<file path="config.mk">
export PLATFORM = ihp-sg13g2
export DESIGN_NAME = ula_multiciclo
export DESIGN_NICKNAME = d
export VERILOG_FILES = /design/src/rtl/ula_multiciclo.sv
export SDC_FILE = /design/constraint.sdc
export NUM_CORES = 1
export LEC_CHECK = 0
export BUFFER_PORTS_ARGS = -buffer_cell sg13g2_buf_2
export CAP_MARGIN = 20
export CORE_ASPECT_RATIO = 1.5
export CORE_MARGIN = 25
export CORE_UTILIZATION = 67
export DETAILED_ROUTE_END_ITERATION = 8
export GPL_TIMING_DRIVEN = 0
export PLACE_DENSITY = 0.88
export SLEW_MARGIN = 10
export SYNTH_ARGS = -nofsm -noshare
export SYNTH_HDL_FRONTEND = slang
export SYNTH_SLANG_ARGS = --single-unit
</file>
<file path="constraint.sdc">
create_clock -name clk -period 4.6 [get_ports clk]
set_input_delay 0.46 -clock clk [delete_from_list [all_inputs] [get_ports clk]]
set_output_delay 0.46 -clock clk [all_outputs]
set_load 0.02 [all_outputs]
</file>
<file path="src/rtl/ula_multiciclo.sv">
// ula_multiciclo: multi-cycle ALU for the EX stage.
// Single-cycle ops (add/sub/logic/compare/shift) complete through a one-cycle
// DONE state. MULT is an iterative shift-add and DIV an iterative restoring
// divide, both WIDTH iterations, both writing {HI,LO}. busy stalls the pipe.
// Optional feature: define SIGNED_MULDIV_EN to add MULTS (1110) and DIVS
// (1111) in two's complement; without it those codes are unknown opcodes.
module ula_multiciclo #(
    parameter int WIDTH = 32
) (
    input  logic                 clk,
    input  logic                 rst_n,
    input  logic                 start,
    input  logic [3:0]           op,
    input  logic [WIDTH-1:0]     a,
    input  logic [WIDTH-1:0]     b,
    output logic                 busy,
    output logic                 done,
    output logic [WIDTH-1:0]     result,
    output logic [2*WIDTH-1:0]   hilo,
    output logic                 hilo_we,
    output logic                 flag,
    output logic                 div_zero
);

    localparam int SHAMT_W = $clog2(WIDTH);
    localparam int CNT_W   = $clog2(WIDTH);

    localparam logic [3:0] OP_ADD   = 4'b0000;
    localparam logic [3:0] OP_SUB   = 4'b0001;
    localparam logic [3:0] OP_MULT  = 4'b0010;
    localparam logic [3:0] OP_DIV   = 4'b0011;
    localparam logic [3:0] OP_AND   = 4'b0100;
    localparam logic [3:0] OP_OR    = 4'b0101;
    localparam logic [3:0] OP_SLT   = 4'b0110;
    localparam logic [3:0] OP_SGT   = 4'b0111;
    localparam logic [3:0] OP_SEQ   = 4'b1000;
    localparam logic [3:0] OP_SLE   = 4'b1001;
    localparam logic [3:0] OP_SGE   = 4'b1010;
    localparam logic [3:0] OP_SLL   = 4'b1011;
    localparam logic [3:0] OP_SRL   = 4'b1100;
    localparam logic [3:0] OP_SNE   = 4'b1101;
`ifdef SIGNED_MULDIV_EN
    localparam logic [3:0] OP_MULTS = 4'b1110;
    localparam logic [3:0] OP_DIVS  = 4'b1111;
`endif

    typedef enum logic [1:0] {
        S_IDLE,
        S_MUL,
        S_DIV,
        S_DONE
    } state_e;

    state_e               state_q,    state_d;
    logic [3:0]           op_q,       op_d;
    logic [WIDTH-1:0]     a_q,        a_d;
    logic [WIDTH-1:0]     b_q,        b_d;
    logic [2*WIDTH-1:0]   acc_q,      acc_d;
    logic [CNT_W-1:0]     cnt_q,      cnt_d;
    logic                 busy_q,     busy_d;
    logic                 done_q,     done_d;
    logic [WIDTH-1:0]     result_q,   result_d;
    logic [2*WIDTH-1:0]   hilo_q,     hilo_d;
    logic                 hilo_we_q,  hilo_we_d;
    logic                 flag_q,     flag_d;
    logic                 div_zero_q, div_zero_d;

`ifdef SIGNED_MULDIV_EN
    logic                 neg_a_q,    neg_a_d;
    logic                 neg_b_q,    neg_b_d;
    logic [WIDTH-1:0]     a_abs;
    logic [WIDTH-1:0]     b_abs;
`endif

    // Iteration datapath
    logic [WIDTH:0]       mul_sum;
    logic [2*WIDTH-1:0]   mul_next;
    logic [WIDTH:0]       div_rem_sh;
    logic [WIDTH:0]       div_diff;
    logic [2*WIDTH-1:0]   div_next;

    // Completion values
    logic [WIDTH-1:0]     alu_result;
    logic                 alu_flag;
    logic [2*WIDTH-1:0]   prod_final;
    logic [WIDTH-1:0]     quot_final;
    logic [WIDTH-1:0]     rem_final;
    logic                 op_is_mul;
    logic                 op_is_div;

    assign busy     = busy_q;
    assign done     = done_q;
    assign result   = result_q;
    assign hilo     = hilo_q;
    assign hilo_we  = hilo_we_q;
    assign flag     = flag_q;
    assign div_zero = div_zero_q;

`ifdef SIGNED_MULDIV_EN
    // Operand magnitudes for the signed variants, taken at acceptance
    always_comb begin
        a_abs = a[WIDTH-1] ? -a : a;
        b_abs = b[WIDTH-1] ? -b : b;
    end
`endif

    // One multiply step (acc = {partial, multiplier}) and one restoring divide
    // step (acc = {remainder, dividend/quotient}); divisor and multiplicand in a_q/b_q
    always_comb begin
        mul_sum    = {1'b0, acc_q[2*WIDTH-1:WIDTH]} + (acc_q[0] ? {1'b0, a_q} : '0);
        mul_next   = {mul_sum, acc_q[WIDTH-1:1]};
        div_rem_sh = {acc_q[2*WIDTH-1:WIDTH], acc_q[WIDTH-1]};
        div_diff   = div_rem_sh - {1'b0, b_q};
        if (div_diff[WIDTH]) begin
            div_next = {div_rem_sh[WIDTH-1:0], acc_q[WIDTH-2:0], 1'b0};
        end else begin
            div_next = {div_diff[WIDTH-1:0], acc_q[WIDTH-2:0], 1'b1};
        end
    end

    // Single-cycle ALU evaluated on the registered operands
    always_comb begin
        alu_result = '0;
        alu_flag   = 1'b0;
        case (op_q)
            OP_ADD: alu_result = a_q + b_q;
            OP_SUB: alu_result = a_q - b_q;
            OP_AND: alu_result = a_q & b_q;
            OP_OR:  alu_result = a_q | b_q;
            OP_SLL: alu_result = a_q << b_q[SHAMT_W-1:0];
            OP_SRL: alu_result = a_q >> b_q[SHAMT_W-1:0];
            OP_SLT: begin
                alu_flag   = (a_q < b_q);
                alu_result = {{(WIDTH-1){1'b0}}, alu_flag};
            end
            OP_SEQ: begin
                alu_flag   = (a_q == b_q);
                alu_result = {{(WIDTH-1){1'b0}}, alu_flag};
            end
            OP_SGT: alu_flag = (a_q > b_q);
            OP_SLE: alu_flag = (a_q <= b_q);
            OP_SGE: alu_flag = (a_q >= b_q);
            OP_SNE: alu_flag = (a_q != b_q);
            default: begin
                alu_result = '0;
                alu_flag   = 1'b0;
            end
        endcase
    end

    // Final HI/LO values; signed variants get their sign applied here
    always_comb begin
        op_is_mul  = (op_q == OP_MULT);
        op_is_div  = (op_q == OP_DIV);
        prod_final = acc_q;
        quot_final = acc_q[WIDTH-1:0];
        rem_final  = acc_q[2*WIDTH-1:WIDTH];
`ifdef SIGNED_MULDIV_EN
        if (op_q == OP_MULTS) begin
            op_is_mul = 1'b1;
            if (neg_a_q ^ neg_b_q) begin
                prod_final = -acc_q;
            end
        end
        if (op_q == OP_DIVS) begin
            op_is_div = 1'b1;
            if (neg_a_q ^ neg_b_q) begin
                quot_final = -acc_q[WIDTH-1:0];
            end
            if (neg_a_q) begin
                rem_final = -acc_q[2*WIDTH-1:WIDTH];
            end
        end
`endif
    end

    // Next-state and next-output computation for the whole FSM
    always_comb begin
        state_d    = state_q;
        op_d       = op_q;
        a_d        = a_q;
        b_d        = b_q;
        acc_d      = acc_q;
        cnt_d      = cnt_q;
        busy_d     = busy_q;
        done_d     = 1'b0;
        hilo_we_d  = 1'b0;
        result_d   = result_q;
        hilo_d     = hilo_q;
        flag_d     = flag_q;
        div_zero_d = div_zero_q;
`ifdef SIGNED_MULDIV_EN
        neg_a_d    = neg_a_q;
        neg_b_d    = neg_b_q;
`endif
        case (state_q)
            S_IDLE: begin
                if (start) begin
                    op_d  = op;
                    a_d   = a;
                    b_d   = b;
                    cnt_d = '0;
                    acc_d = '0;
`ifdef SIGNED_MULDIV_EN
                    neg_a_d = 1'b0;
                    neg_b_d = 1'b0;
`endif
                    case (op)
                        OP_MULT: begin
                            acc_d   = {{WIDTH{1'b0}}, b};
                            state_d = S_MUL;
                            busy_d  = 1'b1;
                        end
                        OP_DIV: begin
                            acc_d = {{WIDTH{1'b0}}, a};
                            if (b == '0) begin
                                state_d = S_DONE;
                            end else begin
                                state_d = S_DIV;
                                busy_d  = 1'b1;
                            end
                        end
`ifdef SIGNED_MULDIV_EN
                        OP_MULTS: begin
                            a_d     = a_abs;
                            b_d     = b_abs;
                            neg_a_d = a[WIDTH-1];
                            neg_b_d = b[WIDTH-1];
                            acc_d   = {{WIDTH{1'b0}}, b_abs};
                            state_d = S_MUL;
                            busy_d  = 1'b1;
                        end
                        OP_DIVS: begin
                            a_d     = a_abs;
                            b_d     = b_abs;
                            neg_a_d = a[WIDTH-1];
                            neg_b_d = b[WIDTH-1];
                            acc_d   = {{WIDTH{1'b0}}, a_abs};
                            if (b == '0) begin
                                state_d = S_DONE;
                            end else begin
                                state_d = S_DIV;
                                busy_d  = 1'b1;
                            end
                        end
`endif
                        default: state_d = S_DONE;
                    endcase
                end
            end
            S_MUL: begin
                acc_d = mul_next;
                cnt_d = cnt_q + 1'b1;
                if (cnt_q == CNT_W'(WIDTH-1)) begin
                    state_d = S_DONE;
                    busy_d  = 1'b0;
                end
            end
            S_DIV: begin
                acc_d = div_next;
                cnt_d = cnt_q + 1'b1;
                if (cnt_q == CNT_W'(WIDTH-1)) begin
                    state_d = S_DONE;
                    busy_d  = 1'b0;
                end
            end
            S_DONE: begin
                state_d    = S_IDLE;
                done_d     = 1'b1;
                div_zero_d = 1'b0;
                if (op_is_mul) begin
                    result_d  = '0;
                    flag_d    = 1'b0;
                    hilo_d    = prod_final;
                    hilo_we_d = 1'b1;
                end else if (op_is_div) begin
                    result_d  = '0;
                    flag_d    = 1'b0;
                    hilo_we_d = 1'b1;
                    if (b_q == '0) begin
                        hilo_d     = '0;
                        div_zero_d = 1'b1;
                    end else begin
                        hilo_d = {rem_final, quot_final};
                    end
                end else begin
                    result_d = alu_result;
                    flag_d   = alu_flag;
                end
            end
            default: begin
                state_d = S_IDLE;
                busy_d  = 1'b0;
            end
        endcase
    end

    // State and registered outputs; synchronous reset abandons any op
    always_ff @(posedge clk) begin
        if (!rst_n) begin
            state_q    <= S_IDLE;
            op_q       <= '0;
            a_q        <= '0;
            b_q        <= '0;
            acc_q      <= '0;
            cnt_q      <= '0;
            busy_q     <= 1'b0;
            done_q     <= 1'b0;
            result_q   <= '0;
            hilo_q     <= '0;
            hilo_we_q  <= 1'b0;
            flag_q     <= 1'b0;
            div_zero_q <= 1'b0;
`ifdef SIGNED_MULDIV_EN
            neg_a_q    <= 1'b0;
            neg_b_q    <= 1'b0;
`endif
        end else begin
            state_q    <= state_d;
            op_q       <= op_d;
            a_q        <= a_d;
            b_q        <= b_d;
            acc_q      <= acc_d;
            cnt_q      <= cnt_d;
            busy_q     <= busy_d;
            done_q     <= done_d;
            result_q   <= result_d;
            hilo_q     <= hilo_d;
            hilo_we_q  <= hilo_we_d;
            flag_q     <= flag_d;
            div_zero_q <= div_zero_d;
`ifdef SIGNED_MULDIV_EN
            neg_a_q    <= neg_a_d;
            neg_b_q    <= neg_b_d;
`endif
        end
    end

endmodule

</file>
==> Yosys cells after proc, flatten, opt, wreduce, memory -nomap -nowiden <==
Cells that the tools add are included.
{ "classes": {"n_addsub": 5, "order_cmp": 4, "n_eq_ne": 25, "n_shift": 2, "mux": 32, "bitwise_logic": 2, "reduce_logical": 15} }
{ "ops": {"columns": ["cell", "count"], "rows": [
  ["two-way mux 64 bit", 5],
  ["case mux 32 bit (8 select lines)", 1],
  ["case mux 64 bit (3 select lines)", 1],
  ["two-way mux 32 bit", 3],
  ["zero test 32 bit", 2],
  ["case mux 32 bit (2 select lines)", 1],
  ["adder 32 x 32 -> 33 bit", 1],
  ["subtractor 33 x 32 -> 33 bit", 1],
  ["adder 32 bit", 1],
  ["bitwise AND 32 bit", 1],
  ["== test 32 bit", 1],
  [">= comparator 32 bit", 1],
  ["greater-than comparator 32 bit", 1],
  ["less-or-equal comparator 32 bit", 1],
  ["less-than comparator 32 bit", 1],
  ["inequality test 32 bit", 1],
  ["bitwise OR 32 bit", 1],
  ["<< shifter 32 x 5 -> 32 bit", 1],
  ["right shift 32 x 5 -> 32 bit", 1],
  ["subtractor 32 bit", 1],
  ["== test 4 bit, second input constant", 6],
  ["== test 4 x 2 -> 1 bit, second input constant", 4],
  ["== test 4 x 3 -> 1 bit, second input constant", 4],
  ["two-way mux 1 bit", 12],
  ["other kinds (23)", 32]
]} }
{ "totals": {"ff_bits": 240, "inputBits": 71, "out_inout_bits": 101} }

==> Depth between registers and ports, before layout <==
Gate-level depths: netlist (run 1).
{ "depth": {"ltp_word": 5, "depth_mapped": 21} }

==> Worst setup path before layout (run 1) <==
Ideal clock, no wire load.
{ "synth_path": {"path_kind": "register to register", "from": "register acc_q[32]", "to": "register acc_q[55]", "arrival_time_ns": 2.272, "required_time_ns": 4.462, "setup_slack_ns": 2.190, "stages_incl_launch_ff": 22, "path_buffers": 7, "period_less_slack_ns": 2.410, "cell_sequence": "dfrbpq_1 buf_8 nor2b_1 o21ai_1 buf_2 a221oi_1 buf_2 o21ai_1 a21o_1 buf_2 a221oi_1 or2_1 o21ai_1 and4_1 nor3_2 buf_8 mux2_1 buf_4 buf_8 a21oi_1 mux2_1 a221oi_1"} }
{ "synth_between": {"elab_chain_cells": 3, "word_cells_on_any_way": 4} }
{ "synth_lines": {"columns": ["item", "line_no", "rtl"], "rows": [
  ["start: declaration", "58", "logic [2*WIDTH-1:0] acc_q, acc_d;"],
  ["start signal: assignment", "305", "acc_q <= '0;"],
  ["start signal: assignment", "323", "acc_q <= acc_d;"],
  ["subtractor 33 x 32 -> 33 bit", "113", "div_diff = div_rem_sh - {1'b0, b_q};"],
  ["two-way mux 64 bit", "114", "if (div_diff[WIDTH]) begin"],
  ["case mux 64 bit (3 select lines) *", "196", "case (state_q)"]
]} }
Every way passes the cells marked *; elsewhere a longest branch is shown, timed or not.
A chain may end at the register's enable or synchronous reset.

==> Worst setup path in the final report (run 1) <==
{ "layout_path": {"from": "register b_q[4]", "to": "register acc_q[43]"} }
{ "layout_between": {"elab_chain_cells": 3} }
{ "layout_lines": {"columns": ["item", "line_no", "rtl"], "rows": [
  ["start: declaration", "57", "logic [WIDTH-1:0] b_q, b_d;"],
  ["start signal: assignment", "304", "b_q <= '0;"],
  ["start signal: assignment", "322", "b_q <= b_d;"],
  ["subtractor 33 x 32 -> 33 bit", "113", null],
  ["two-way mux 64 bit", "114", null],
  ["case mux 64 bit (3 select lines)", "196", null]
]} }
No other way between the ends.

==> results_tabular.tex, run 1 <==
\begin{tabular}{lr}
\hline
Metric & Value \\
\hline
\multicolumn{2}{l}{\textbf{Outcome}} \\
Result of the run & complete, no violations \\
\multicolumn{2}{l}{\textbf{Placed design}} \\
Detailed Place HPWL & between 100000 and 150000 um \\
GPL Wtd Cong & about 0.72 \\
Placed cell count & 4100 \\
Post-Place Cell Area & between 40000 and 50000 um\^{}2 \\
I/O Buffers & 170 \\
\multicolumn{2}{l}{\textbf{Power}} \\
Total leakage power & 1050 nW \\
Power Density & between 150 and 200 nW/um\^{}2 \\
Overall power of the completed layout & $\sim$7.8 mW \\
Largest voltage drop on the vdd net & between 4000 and 5000 uV \\
\multicolumn{2}{l}{\textbf{Critical path}} \\
Count of buffering cells on the critical path with inverters included & 7 \\
Origin of the critical flop-to-flop path & b\_q[4] \\
Worst r2r path cells & 20 \\
Crit path launch type & flop \\
Slowest cell on the critical path & inv\_1 \\
Nature of the critical path endpoint & flop \\
Crit path arrival time & about 4000 ps \\
Crit Path Category & reg -> reg \\
Delay of the slowest cell on the worst path & between 300 and 400 ps \\
Maximum fanout along the worst path & 8 \\
WP depth & 20 \\
Critical Path, Cell by Cell & buf\_2, buf\_1, inv\_1, nand2\_1, nand3\_1, o21ai\_1, nand2\_1, a221oi\_1, nor2\_1, o21ai\_1, and4\_1, nor3\_2, buf\_8, mux2\_1, buf\_4, buf\_8, buf\_1, a21oi\_1, mux2\_1, a221oi\_1 \\
Crit path launch & b\_q[4] \\
Worst Path Required & about 4700 ps \\
Top cell family by delay on the critical path & buffers and inverters \\
\multicolumn{2}{l}{\textbf{Synth}} \\
Number of distinct standard cells referenced by the synthesized netlist & 42 \\
Cell types with the highest counts after synthesis & 461 x a21oi\_1, 345 x o21ai\_1, 329 x nor2\_1 \\
Most used standard cell by instance count after synthesis & a21oi\_1 \\
Summed instance area of the synthesized netlist & between 40000 and 50000 um\^{}2 \\
Commonest register cell after synthesis & dfrbpq\_1 \\
Total of warnings raised by yosys & 1 \\
Syn Area/Cell & roughly 12 um\^{}2 \\
Total of flip-flops plus latches after synthesis & 240 \\
Dominant cells by area after synthesis & dfrbpq\_1 28\%, a21oi\_1 9.9\%, o21ai\_1 7.4\% \\
Sequential element share of the synthesized area & 0.279 \\
Portion of synthesized cell area occupied by the leading cell type & 0.279 \\
Synthesized netlist cell count & about 3400 \\
Cell type with the largest total area after synthesis & dfrbpq\_1 \\
\multicolumn{2}{l}{\textbf{Timing}} \\
Fraction of the cycle the final worst path needs & 0.838 \\
Hold violation count in the final report & 0 \\
Slew at the pin closest to its max-slew limit & 661 ps \\
Layout Skew & around 10 ps \\
Final Setup Violations & 0 \\
Post-layout min period & $\sim$3900 ps \\
Final hold slack & roughly 300 ps \\
Achievable Freq & roughly 0.26 GHz \\
Unrepaired setup endpoints after global routing & no \\
Slew Viols, Final & 0 \\
Final-layout setup total negative slack & 0 ps \\
Max-fanout violation count & 0 \\
Worst slew margin & 0.736 \\
\multicolumn{2}{l}{\textbf{Global routing}} \\
Residual overflow from global routing & 0 \\
Number of global-route vias before repair & between 20000 and 30000 \\
Wire length of the first global-routing pass & about 230000 um \\
Total global routing track utilization & 0.226 \\
Number of antenna violations at the first check in global routing & 0 \\
Largest net degree at the start of global routing & 11 \\
\multicolumn{2}{l}{\textbf{Job}} \\
Max Cap Viol & 0 \\
\multicolumn{2}{l}{\textbf{Cells and area}} \\
Area Growth Syn to Fin & 17.3\% \\
Number of nets in the layout & around 4200 \\
Antenna Cells & 0 \\
Final cell count without fillers & between 4000 and 5000 \\
Fraction of final layout cells sized beyond drive strength 1 & 0.0797 \\
Final standard cell area without fillers & about 50000 um\^{}2 \\
\multicolumn{2}{l}{\textbf{Hold path}} \\
Worst min path class & reg -> reg \\
Min-Delay Startpoint & hilo[32] \\
Min-Delay Path Depth & 2 \\
\multicolumn{2}{l}{\textbf{Clock network}} \\
Total of hold buffers inserted after clock tree synthesis & 0 \\
Post-cts resize count & 0 \\
CTS tree & built \\
Number of H-tree levels & 3 \\
Setup Fix Bufs, Post-CTS & 0 \\
Latest clock arrival within the worst-skew pair & approximately 270 ps \\
TritonCTS Sinks & 240 \\
Cts bufs inserted & 39 \\
Deepest clock path buffer count & 3 \\
Buffer cell driving the clock tree root & buf\_16 \\
Post-CTS clock slew at the launch and capture registers of the worst setup and hold paths & 30 ps \\
\multicolumn{2}{l}{\textbf{Detailed routing}} \\
Per-cell via count in the routed design & 7.57 \\
Average wire per standard cell & about 40 um \\
Number of vias in the routed layout & 31400 \\
Drt first pass iters & 6 \\
Total wirelength of the detailed-routed design & 162000 um \\
DRC Markers & 0 \\
DRT iter0 DRCs & $\sim$4700 \\
Post-detailed-route count of antenna-violating nets & 0 \\
\multicolumn{2}{l}{\textbf{Die}} \\
Well-tap cell count & 0 \\
Die Y & $\sim$360 um \\
Starting density of the core & 0.684 \\
Core area & 61700 um\^{}2 \\
Die area & 91100 um\^{}2 \\
DIE WIDTH & between 200 and 300 um \\
I/O pin count & around 170 \\
Std cell rows & 80 \\
\hline
\end{tabular}
## final cells by class
cell class / instances / area, um^2
plain buffers: 416 / 3570
clock buffers: 41 / 1860
fillers: 2754 / 12200
inverters: 107 / 599
multi-input cells: 2628 / 26300
flip-flops and latches: 240 / 11800
tie cells: 240 / 1740
repair buffers: 470 / 3720
## worst min-delay path, stage by stage, from the launching register on
cell and delay, ps:
dfrbpq_1 170, nand2_1 30, a21oi_1 50
## registers in the layout, indices dropped and copies added (netlist names)
register / cells
done: 1
hilo_we: 1
busy: 1
div_zero: 1
flag: 1
b_q: 32
op_q: 4
a_q: 32
acc_q: 64
result: 32
cnt_q: 5
state_q: 2
hilo: 64
## kinds of logic (layout without fill, tap and decap cells)
| logic type | Yosys count | count (layout) | synth area share |
|---|---|---|---|
| AND/OR/NAND/NOR | 1249 | 1249 | 0.249 |
| flip-flops | 240 | 240 | 0.279 |
| buffers and inverters | 523 | 1034 | 0.0987 |
| multiplexers | 140 | 140 | 0.0631 |
| AO/OA/AOI/OAI | 1073 | 1073 | 0.253 |
| other | 1 | 240 | 0.000172 |
| XOR/XNOR | 166 | 166 | 0.0571 |
## report_power, final
group | internal [mW] | switching (mW) | total (mW)
Sequential | 3.02 | 0.0540 | 3.07
Combinational | 0.972 | 1.82 | 2.79
Clock | 1.30 | 0.690 | 1.99
Total | 5.29 | 2.56 | 7.85
## per-layer routing
metal   share of wire  track usage  wire, um  vias up
Metal3           0.35        0.285     57300     3706
Metal4           0.26        0.149     42600      481
Metal5          0.016      0.00178      2600        -
Metal2           0.37        0.509     59400    13900
Metal1              -            -         -    13300
## per-stage QoR
step | setup slack (ps) | util
3_3_place_gp | 1520 | 0.737
4_1_cts | 947 | 0.802
2_1_floorplan | 2190 | -
6_report | 745 | 0.802
5_1_grt | 721 | 0.802
3_5_place_dp | 1000 | 0.772
## placed cells by master (no fill, tap or decap), types with 100 or more instances in the layout
cell,count
nand3_1,179
inv_1,100
a21oi_1,461
a22oi_1,111
nand2_1,318
mux2_1,134
nor2_1,329
buf_1,621
dfrbpq_1,240
xnor2_1,133
tiehi,240
buf_2,222
o21ai_1,345
## worst paths after layout
check | endpoint | slack [ps]
setup / recovery | acc_q[43] | 740
hold / removal | hilo[32] | 300
setup reg to reg | acc_q[43] | 740
hold reg to reg | hilo[32] | 300
Note: power is estimated with default switching activity, not from simulation.
==> inputs of run 2 (changes only) <==
CORE_UTILIZATION = 63   (was 67)
PLACE_DENSITY = 0.83   (was 0.88)
clock period = 3.85 ns   (was 4.6 ns; I/O delays follow)
==> results_tabular.tex, run 2 (same netlist as run 1, synthesis figures left out) <==
\begin{tabular}{lr}
\hline
Metric & Value \\
\hline
\multicolumn{2}{l}{\textbf{Timing}} \\
Final Setup Violations & 0 (unchanged) \\
Final-layout setup total negative slack & 0 ps (unchanged) \\
Max-fanout violation count & 0 (unchanged) \\
Hold violation count in the final report & 0 (unchanged) \\
Unrepaired setup endpoints after global routing & no \\
Achievable Freq & 0.268 GHz (+3.4\%) \\
Post-layout min period & 3730 ps (-126 ps) \\
Slew Viols, Final & 0 (unchanged) \\
Slew at the pin closest to its max-slew limit & 615 ps (-46.0 ps) \\
Fraction of the cycle the final worst path needs & 0.969 (+0.131) \\
Final hold slack & 295 ps (-0.0690 ps) \\
Layout Skew & 24.9 ps (+14.7 ps) \\
Worst slew margin & 0.755 (+0.0184) \\
\multicolumn{2}{l}{\textbf{Detailed routing}} \\
DRT iter0 DRCs & 4836 (+2.2\%) \\
Total wirelength of the detailed-routed design & 162000 um (-0.10\%) \\
Drt first pass iters & 8 (+2) \\
Post-detailed-route count of antenna-violating nets & 0 (unchanged) \\
Average wire per standard cell & 39.0 um (-0.10\%) \\
DRC Markers & 0 (unchanged) \\
Number of vias in the routed layout & 31000 (-0.97\%) \\
Per-cell via count in the routed design & 7.50 (-0.97\%) \\
\multicolumn{2}{l}{\textbf{Clock network}} \\
Post-cts resize count & 0 (unchanged) \\
Setup Fix Bufs, Post-CTS & 0 (unchanged) \\
Post-CTS clock slew at the launch and capture registers of the worst setup and hold paths & 30 ps (about the same) \\
Cts bufs inserted & 39 (unchanged) \\
TritonCTS Sinks & 240 (unchanged) \\
Number of H-tree levels & 3 (unchanged) \\
CTS tree & built \\
Deepest clock path buffer count & 3 (unchanged) \\
Latest clock arrival within the worst-skew pair & 290 ps (+20 ps) \\
Total of hold buffers inserted after clock tree synthesis & 0 (unchanged) \\
Buffer cell driving the clock tree root & buf\_16 \\
\multicolumn{2}{l}{\textbf{Placed design}} \\
I/O Buffers & 170 (unchanged) \\
GPL Wtd Cong & 0.742 (+2.3\%) \\
Post-Place Cell Area & 47600 um\^{}2 (about the same) \\
Placed cell count & 4101 (+0.024\%) \\
Detailed Place HPWL & 137000 um (+0.86\%) \\
\multicolumn{2}{l}{\textbf{Outcome}} \\
Result of the run & complete, no violations \\
\multicolumn{2}{l}{\textbf{Die}} \\
I/O pin count & 172 (unchanged) \\
Die Y & 367 um (+2.7\%) \\
Die area & 95900 um\^{}2 (+5.3\%) \\
Std cell rows & 83 (+3.8\%) \\
Core area & 66100 um\^{}2 (+7.2\%) \\
DIE WIDTH & 261 um (+2.5\%) \\
Starting density of the core & 0.638 (-0.0457) \\
Well-tap cell count & 0 (unchanged) \\
\multicolumn{2}{l}{\textbf{Cells and area}} \\
Area Growth Syn to Fin & 17.3\% (about the same) \\
Commonest cells after routing, fill and taps aside & 621 x buf\_1, 461 x a21oi\_1, 345 x o21ai\_1, 329 x nor2\_1, 318 x nand2\_1 \\
Final cell count without fillers & 4142 (unchanged) \\
Fraction of final layout cells sized beyond drive strength 1 & 0.0799 (+0.000241) \\
Most common cell after layout, fill and taps aside & buf\_1 \\
Final standard cell area without fillers & 49500 um\^{}2 (about the same) \\
Antenna Cells & 0 (unchanged) \\
Number of nets in the layout & 4213 (unchanged) \\
\multicolumn{2}{l}{\textbf{Critical path}} \\
Slowest cell on the critical path & buf\_1 \\
Flop-to-flop setup slack & 120 ps (-620 ps) \\
Origin of the critical flop-to-flop path & acc\_q[0] \\
Maximum fanout along the worst path & 8 (unchanged) \\
Crit Path Category & reg -> reg \\
Delay of the slowest cell on the worst path & 340 ps (+20 ps) \\
Critical Path, Cell by Cell & buf\_2, buf\_4, buf\_1, buf\_1, buf\_2, buf\_1, buf\_1, buf\_1, buf\_1, buf\_1, buf\_1, buf\_1, nand2\_1, a21oi\_1, o21ai\_1, xnor2\_1, a221oi\_1 \\
Crit path launch type & flop \\
Worst r2r path cells & 17 (-15\%) \\
Crit path arrival time & 3850 ps (-110 ps) \\
Worst Path Required & 3970 ps (-740 ps) \\
Most Frequent Cell on Critical Path & buf\_1 \\
Worst r2r dst & acc\_q[52] \\
Nature of the critical path endpoint & flop \\
\multicolumn{2}{l}{\textbf{Global routing}} \\
Largest net degree at the start of global routing & 9 (-2) \\
Residual overflow from global routing & 0 (unchanged) \\
Number of antenna violations at the first check in global routing & 0 (unchanged) \\
Wire length of the first global-routing pass & 227000 um (+0.30\%) \\
Number of global-route vias before repair & 28000 (+0.19\%) \\
Total global routing track utilization & 0.215 (-0.0110) \\
\multicolumn{2}{l}{\textbf{Power}} \\
Overall power of the completed layout & 9.36 mW (+19\%) \\
Power Density & 189 nW/um\^{}2 (+19\%) \\
Largest voltage drop on the vdd net & 5220 uV (+28\%) \\
Total leakage power & 1290 nW (+23\%) \\
\multicolumn{2}{l}{\textbf{Hold path}} \\
Min-Delay Startpoint & hilo[41] \\
Worst min path class & reg -> reg \\
Endpoint of the worst hold path & hilo[41] \\
Min-Delay Path Depth & 2 (unchanged) \\
\multicolumn{2}{l}{\textbf{Job}} \\
Max Cap Viol & 0 (unchanged) \\
\hline
\end{tabular}
## run 2: cell count changes in the layout (fill, tap and decap cells not counted)
cell,change
inv_1,-1
inv_2,+1
## run 2: power breakdown
part           total (mW)  internal (mW)  switching [mW]
sequential           3.67           3.61          0.0631
combinational        3.31           1.16            2.15
clock                2.37           1.55           0.824
## run 2: cell type report
| type | instances | area (um^2) |
|---|---|---|
| repair buffers | 470 | 3720 |
| clock buffers | 41 | 1860 |
| inverters | 107 | 601 |
| multi-input cells | 2628 | 26300 |
| plain buffers | 416 | 3570 |
| tie cells | 240 | 1740 |
| fillers | 3270 | 16600 |
| flip-flops and latches | 240 | 11800 |
## run 2: per-stage QoR
| step | util | setup slack, ps |
|---|---|---|
| 6_report | 0.749 | 121 |
| 5_1_grt | 0.749 | 10.9 |
| 3_3_place_gp | 0.688 | 705 |
| 3_5_place_dp | 0.721 | 298 |
| 4_1_cts | 0.749 | 280 |
| 2_1_floorplan | - | 1440 |
## run 2: worst max-delay path: cells and delay by family, from the launching register on
family	cells	cell delay (ps)
flops	1	170
compound gates	3	320
simple gates	1	110
xor+xnor	1	110
buf+inv	12	2840
## run 2: per-layer routing
metal   GRT usage  wire [um]
Metal4      0.138      42300
Metal2      0.487      59600
Metal5    0.00172       2010
Metal3      0.273      57700
## run 2: worst max-delay path by stage
stage	depth (start not counted)	from	end	slack, ps
after floorplan	21	acc_q[32]	acc_q[55]	1440
final	17	acc_q[0]	acc_q[52]	120
after detailed placement	20	b_q[4]	acc_q[43]	300
after global routing	22	acc_q[34]	acc_q[43]	10
after global placement	20	acc_q[31]	acc_q[39]	710
after CTS	20	b_q[4]	acc_q[43]	280
==> inputs of run 3 (changes only) <==
CELL_PAD_IN_SITES_DETAIL_PLACEMENT = 1   (was unset)
CELL_PAD_IN_SITES_GLOBAL_PLACEMENT = 1   (was unset)
CORE_UTILIZATION = 48   (was 63)
PLACE_DENSITY = unset   (was 0.83)
PLACE_DENSITY_LB_ADDON = 0.1   (was unset)
==> results_tabular.tex, run 3 (same netlist as run 1, synthesis figures left out) <==
\begin{tabular}{lr}
\hline
Metric & Value \\
\hline
\multicolumn{2}{l}{\textbf{Outcome}} \\
Result of the run & complete, no violations \\
\multicolumn{2}{l}{\textbf{Clock network}} \\
Deepest clock path buffer count & 3 (unchanged) \\
CTS tree & built \\
Post-CTS clock slew at the launch and capture registers of the worst setup and hold paths & 30 ps (about the same) \\
Buffer cell driving the clock tree root & buf\_16 \\
TritonCTS Sinks & 240 (unchanged) \\
Latest clock arrival within the worst-skew pair & 270 ps (-20 ps) \\
Number of H-tree levels & 3 (unchanged) \\
Cts bufs inserted & 39 (unchanged) \\
Total of hold buffers inserted after clock tree synthesis & 0 (unchanged) \\
Setup Fix Bufs, Post-CTS & 0 (unchanged) \\
\multicolumn{2}{l}{\textbf{Critical path}} \\
Crit path launch type & flop \\
Origin of the critical flop-to-flop path & acc\_q[0] \\
Worst r2r dst & acc\_q[43] \\
Flop-to-flop setup slack & 110 ps (about the same) \\
Crit Path Category & reg -> reg \\
Maximum fanout along the worst path & 8 (unchanged) \\
Worst Path Required & 3940 ps (-30 ps) \\
Crit path arrival time & 3820 ps (-30 ps) \\
Nature of the critical path endpoint & flop \\
Worst r2r path cells & 16 (-1) \\
\multicolumn{2}{l}{\textbf{Placed design}} \\
GPL Wtd Cong & 0.662 (-11\%) \\
I/O Buffers & 170 (unchanged) \\
Placed cell count & 4101 (unchanged) \\
Detailed Place HPWL & 158000 um (+15\%) \\
\multicolumn{2}{l}{\textbf{Global routing}} \\
Number of antenna violations at the first check in global routing & 1 (+1) \\
Number of global-route vias before repair & 28800 (+2.8\%) \\
Wire length of the first global-routing pass & 255000 um (+13\%) \\
Total global routing track utilization & 0.195 (-0.0196) \\
Residual overflow from global routing & 0 (unchanged) \\
Largest net degree at the start of global routing & 9 (unchanged) \\
\multicolumn{2}{l}{\textbf{Die}} \\
Core area & 86700 um\^{}2 (+31\%) \\
Die Y & 413 um (+13\%) \\
DIE WIDTH & 292 um (+12\%) \\
I/O pin count & 172 (unchanged) \\
Starting density of the core & 0.487 (-0.152) \\
Die area & 121000 um\^{}2 (+26\%) \\
Std cell rows & 95 (+14\%) \\
Well-tap cell count & 0 (unchanged) \\
\multicolumn{2}{l}{\textbf{Detailed routing}} \\
Post-detailed-route count of antenna-violating nets & 0 (unchanged) \\
Total wirelength of the detailed-routed design & 184000 um (+14\%) \\
DRT iter0 DRCs & 3629 (-25\%) \\
DRC Markers & 0 (unchanged) \\
Average wire per standard cell & 44.5 um (+14\%) \\
Per-cell via count in the routed design & 7.43 (-0.83\%) \\
Drt first pass iters & 6 (-2) \\
Number of vias in the routed layout & 30800 (-0.83\%) \\
\multicolumn{2}{l}{\textbf{Power}} \\
Net switching fraction of the power & 0.335 (+0.0107) \\
Cell internal power dissipation & 6.32 mW (about the same) \\
Largest voltage drop on the vdd net & 6020 uV (+15\%) \\
Share of power burned in combinational logic & 0.362 (+0.008) \\
Switching power summed over all nets & 3.19 mW (+5.1\%) \\
Register share of total power & 0.386 (-0.006) \\
Total leakage power & 2090 nW (+62\%) \\
Clock share of power & 0.253 (about the same) \\
Power Density & 192 nW/um\^{}2 (+1.7\%) \\
\multicolumn{2}{l}{\textbf{Hold path}} \\
Worst min path class & reg -> reg \\
Endpoint of the worst hold path & hilo[31] \\
Min-Delay Path Depth & 2 (unchanged) \\
Min-Delay Startpoint & hilo[31] \\
\multicolumn{2}{l}{\textbf{Timing}} \\
Slew at the pin closest to its max-slew limit & 799 ps (+184 ps) \\
Final Setup Violations & 0 (unchanged) \\
Max-fanout violation count & 0 (unchanged) \\
Layout Skew & 13.5 ps (-11.4 ps) \\
Slew Viols, Final & 0 (unchanged) \\
Final-layout setup total negative slack & 0 ps (unchanged) \\
Unrepaired setup endpoints after global routing & no \\
Fraction of the cycle the final worst path needs & 0.971 (+0.00195) \\
Worst slew margin & 0.681 (-0.0734) \\
Final hold slack & 296 ps (+1.30 ps) \\
Post-layout min period & 3740 ps (+7.52 ps) \\
Hold violation count in the final report & 0 (unchanged) \\
Achievable Freq & 0.268 GHz (-0.20\%) \\
\multicolumn{2}{l}{\textbf{Cells and area}} \\
Most common cell after layout, fill and taps aside & buf\_1 \\
Antenna Cells & 0 (unchanged) \\
Number of nets in the layout & 4213 (unchanged) \\
Area Growth Syn to Fin & 17.4\% (about the same) \\
Commonest cells after routing, fill and taps aside & 616 x buf\_1, 461 x a21oi\_1, 345 x o21ai\_1, 329 x nor2\_1, 318 x nand2\_1 \\
Fraction of final layout cells sized beyond drive strength 1 & 0.0811 (+0.00121) \\
Final core area utilization & 0.571 (-0.178) \\
Final cell count without fillers & 4142 (unchanged) \\
Register cell area after layout & 11800 um\^{}2 (unchanged) \\
Filler cells & 6608 (+100\%) \\
Total area of multi-input combinational cells & 26300 um\^{}2 (unchanged) \\
\multicolumn{2}{l}{\textbf{Job}} \\
Max Cap Viol & 0 (unchanged) \\
\hline
\end{tabular}
-- run 3: metrics by stage --
step	instance area (um^2)	worst slack (ps)	power [mW]
2_1_floorplan	43900	1440	5.73
3_3_place_gp	45500	546	6.67
3_5_place_dp	47600	91.0	6.96
4_1_cts	49500	72.0	9.34
5_1_grt	49500	26.9	9.77
6_report	49500	113	9.52
-- run 3: worst max-delay path, cell delays in order, from the launching register on --
cell and delay [ps]:
dfrbpq_1 170, buf_2 160, buf_4 160, buf_1 230
buf_1 200, buf_2 160, buf_1 230, buf_1 250
buf_2 230, buf_1 230, buf_1 300, buf_1 300
buf_1 330, a22oi_1 150, xnor2_1 110, a21oi_1 80
a221oi_1 240
-- run 3: cell type report --
class,instances,share of cell area
Clock buffer,41,0.0376
Sequential cell,240,0.237
Multi-Input combinational cell,2628,0.530
Buffer,416,0.0720
Timing Repair Buffer,470,0.0753
Tie cell,240,0.0352
Inverter,107,0.0121
-- run 3: worst max-delay path by stage --
stage / startpoint / end / slack [ps] / cells after the start
finish: acc_q[0] / acc_q[43] / 110 / 16
global placement: acc_q[31] / acc_q[43] / 550 / 21
floorplan: acc_q[32] / acc_q[55] / 1440 / 21
detailed placement: acc_q[34] / acc_q[43] / 90 / 22
CTS: acc_q[0] / acc_q[56] / 70 / 17
global route: b_q[1] / acc_q[43] / 30 / 23
-- run 3: what timing repair did --
action / in CTS / in global routing
endpoints found under the hold margin: 0 / 0
resized for setup: 0 / 6
setup endpoints to repair: 0 / 14
-- run 3: routing by layer --
layer / vias up / track usage / routed length, um / share of wire
Metal5: - / 0.000114 / 973 / 0.0053
Metal4: 183 / 0.103 / 38700 / 0.21
Metal2: 14600 / 0.462 / 78100 / 0.42
Metal1: 13300 / - / - / -
Metal3: 2771 / 0.249 / 66400 / 0.36
-- run 3: power groups by stage --
stage | registers [mW] | logic (mW) | clock network (mW)
final | 3.67 | 3.44 | 2.41
after global routing | 3.68 | 3.61 | 2.48
after CTS | 3.67 | 3.29 | 2.38
after detailed placement | 3.69 | 3.27 | 0
after global placement | 3.69 | 2.98 | 0
after floorplan | 3.68 | 2.04 | 0
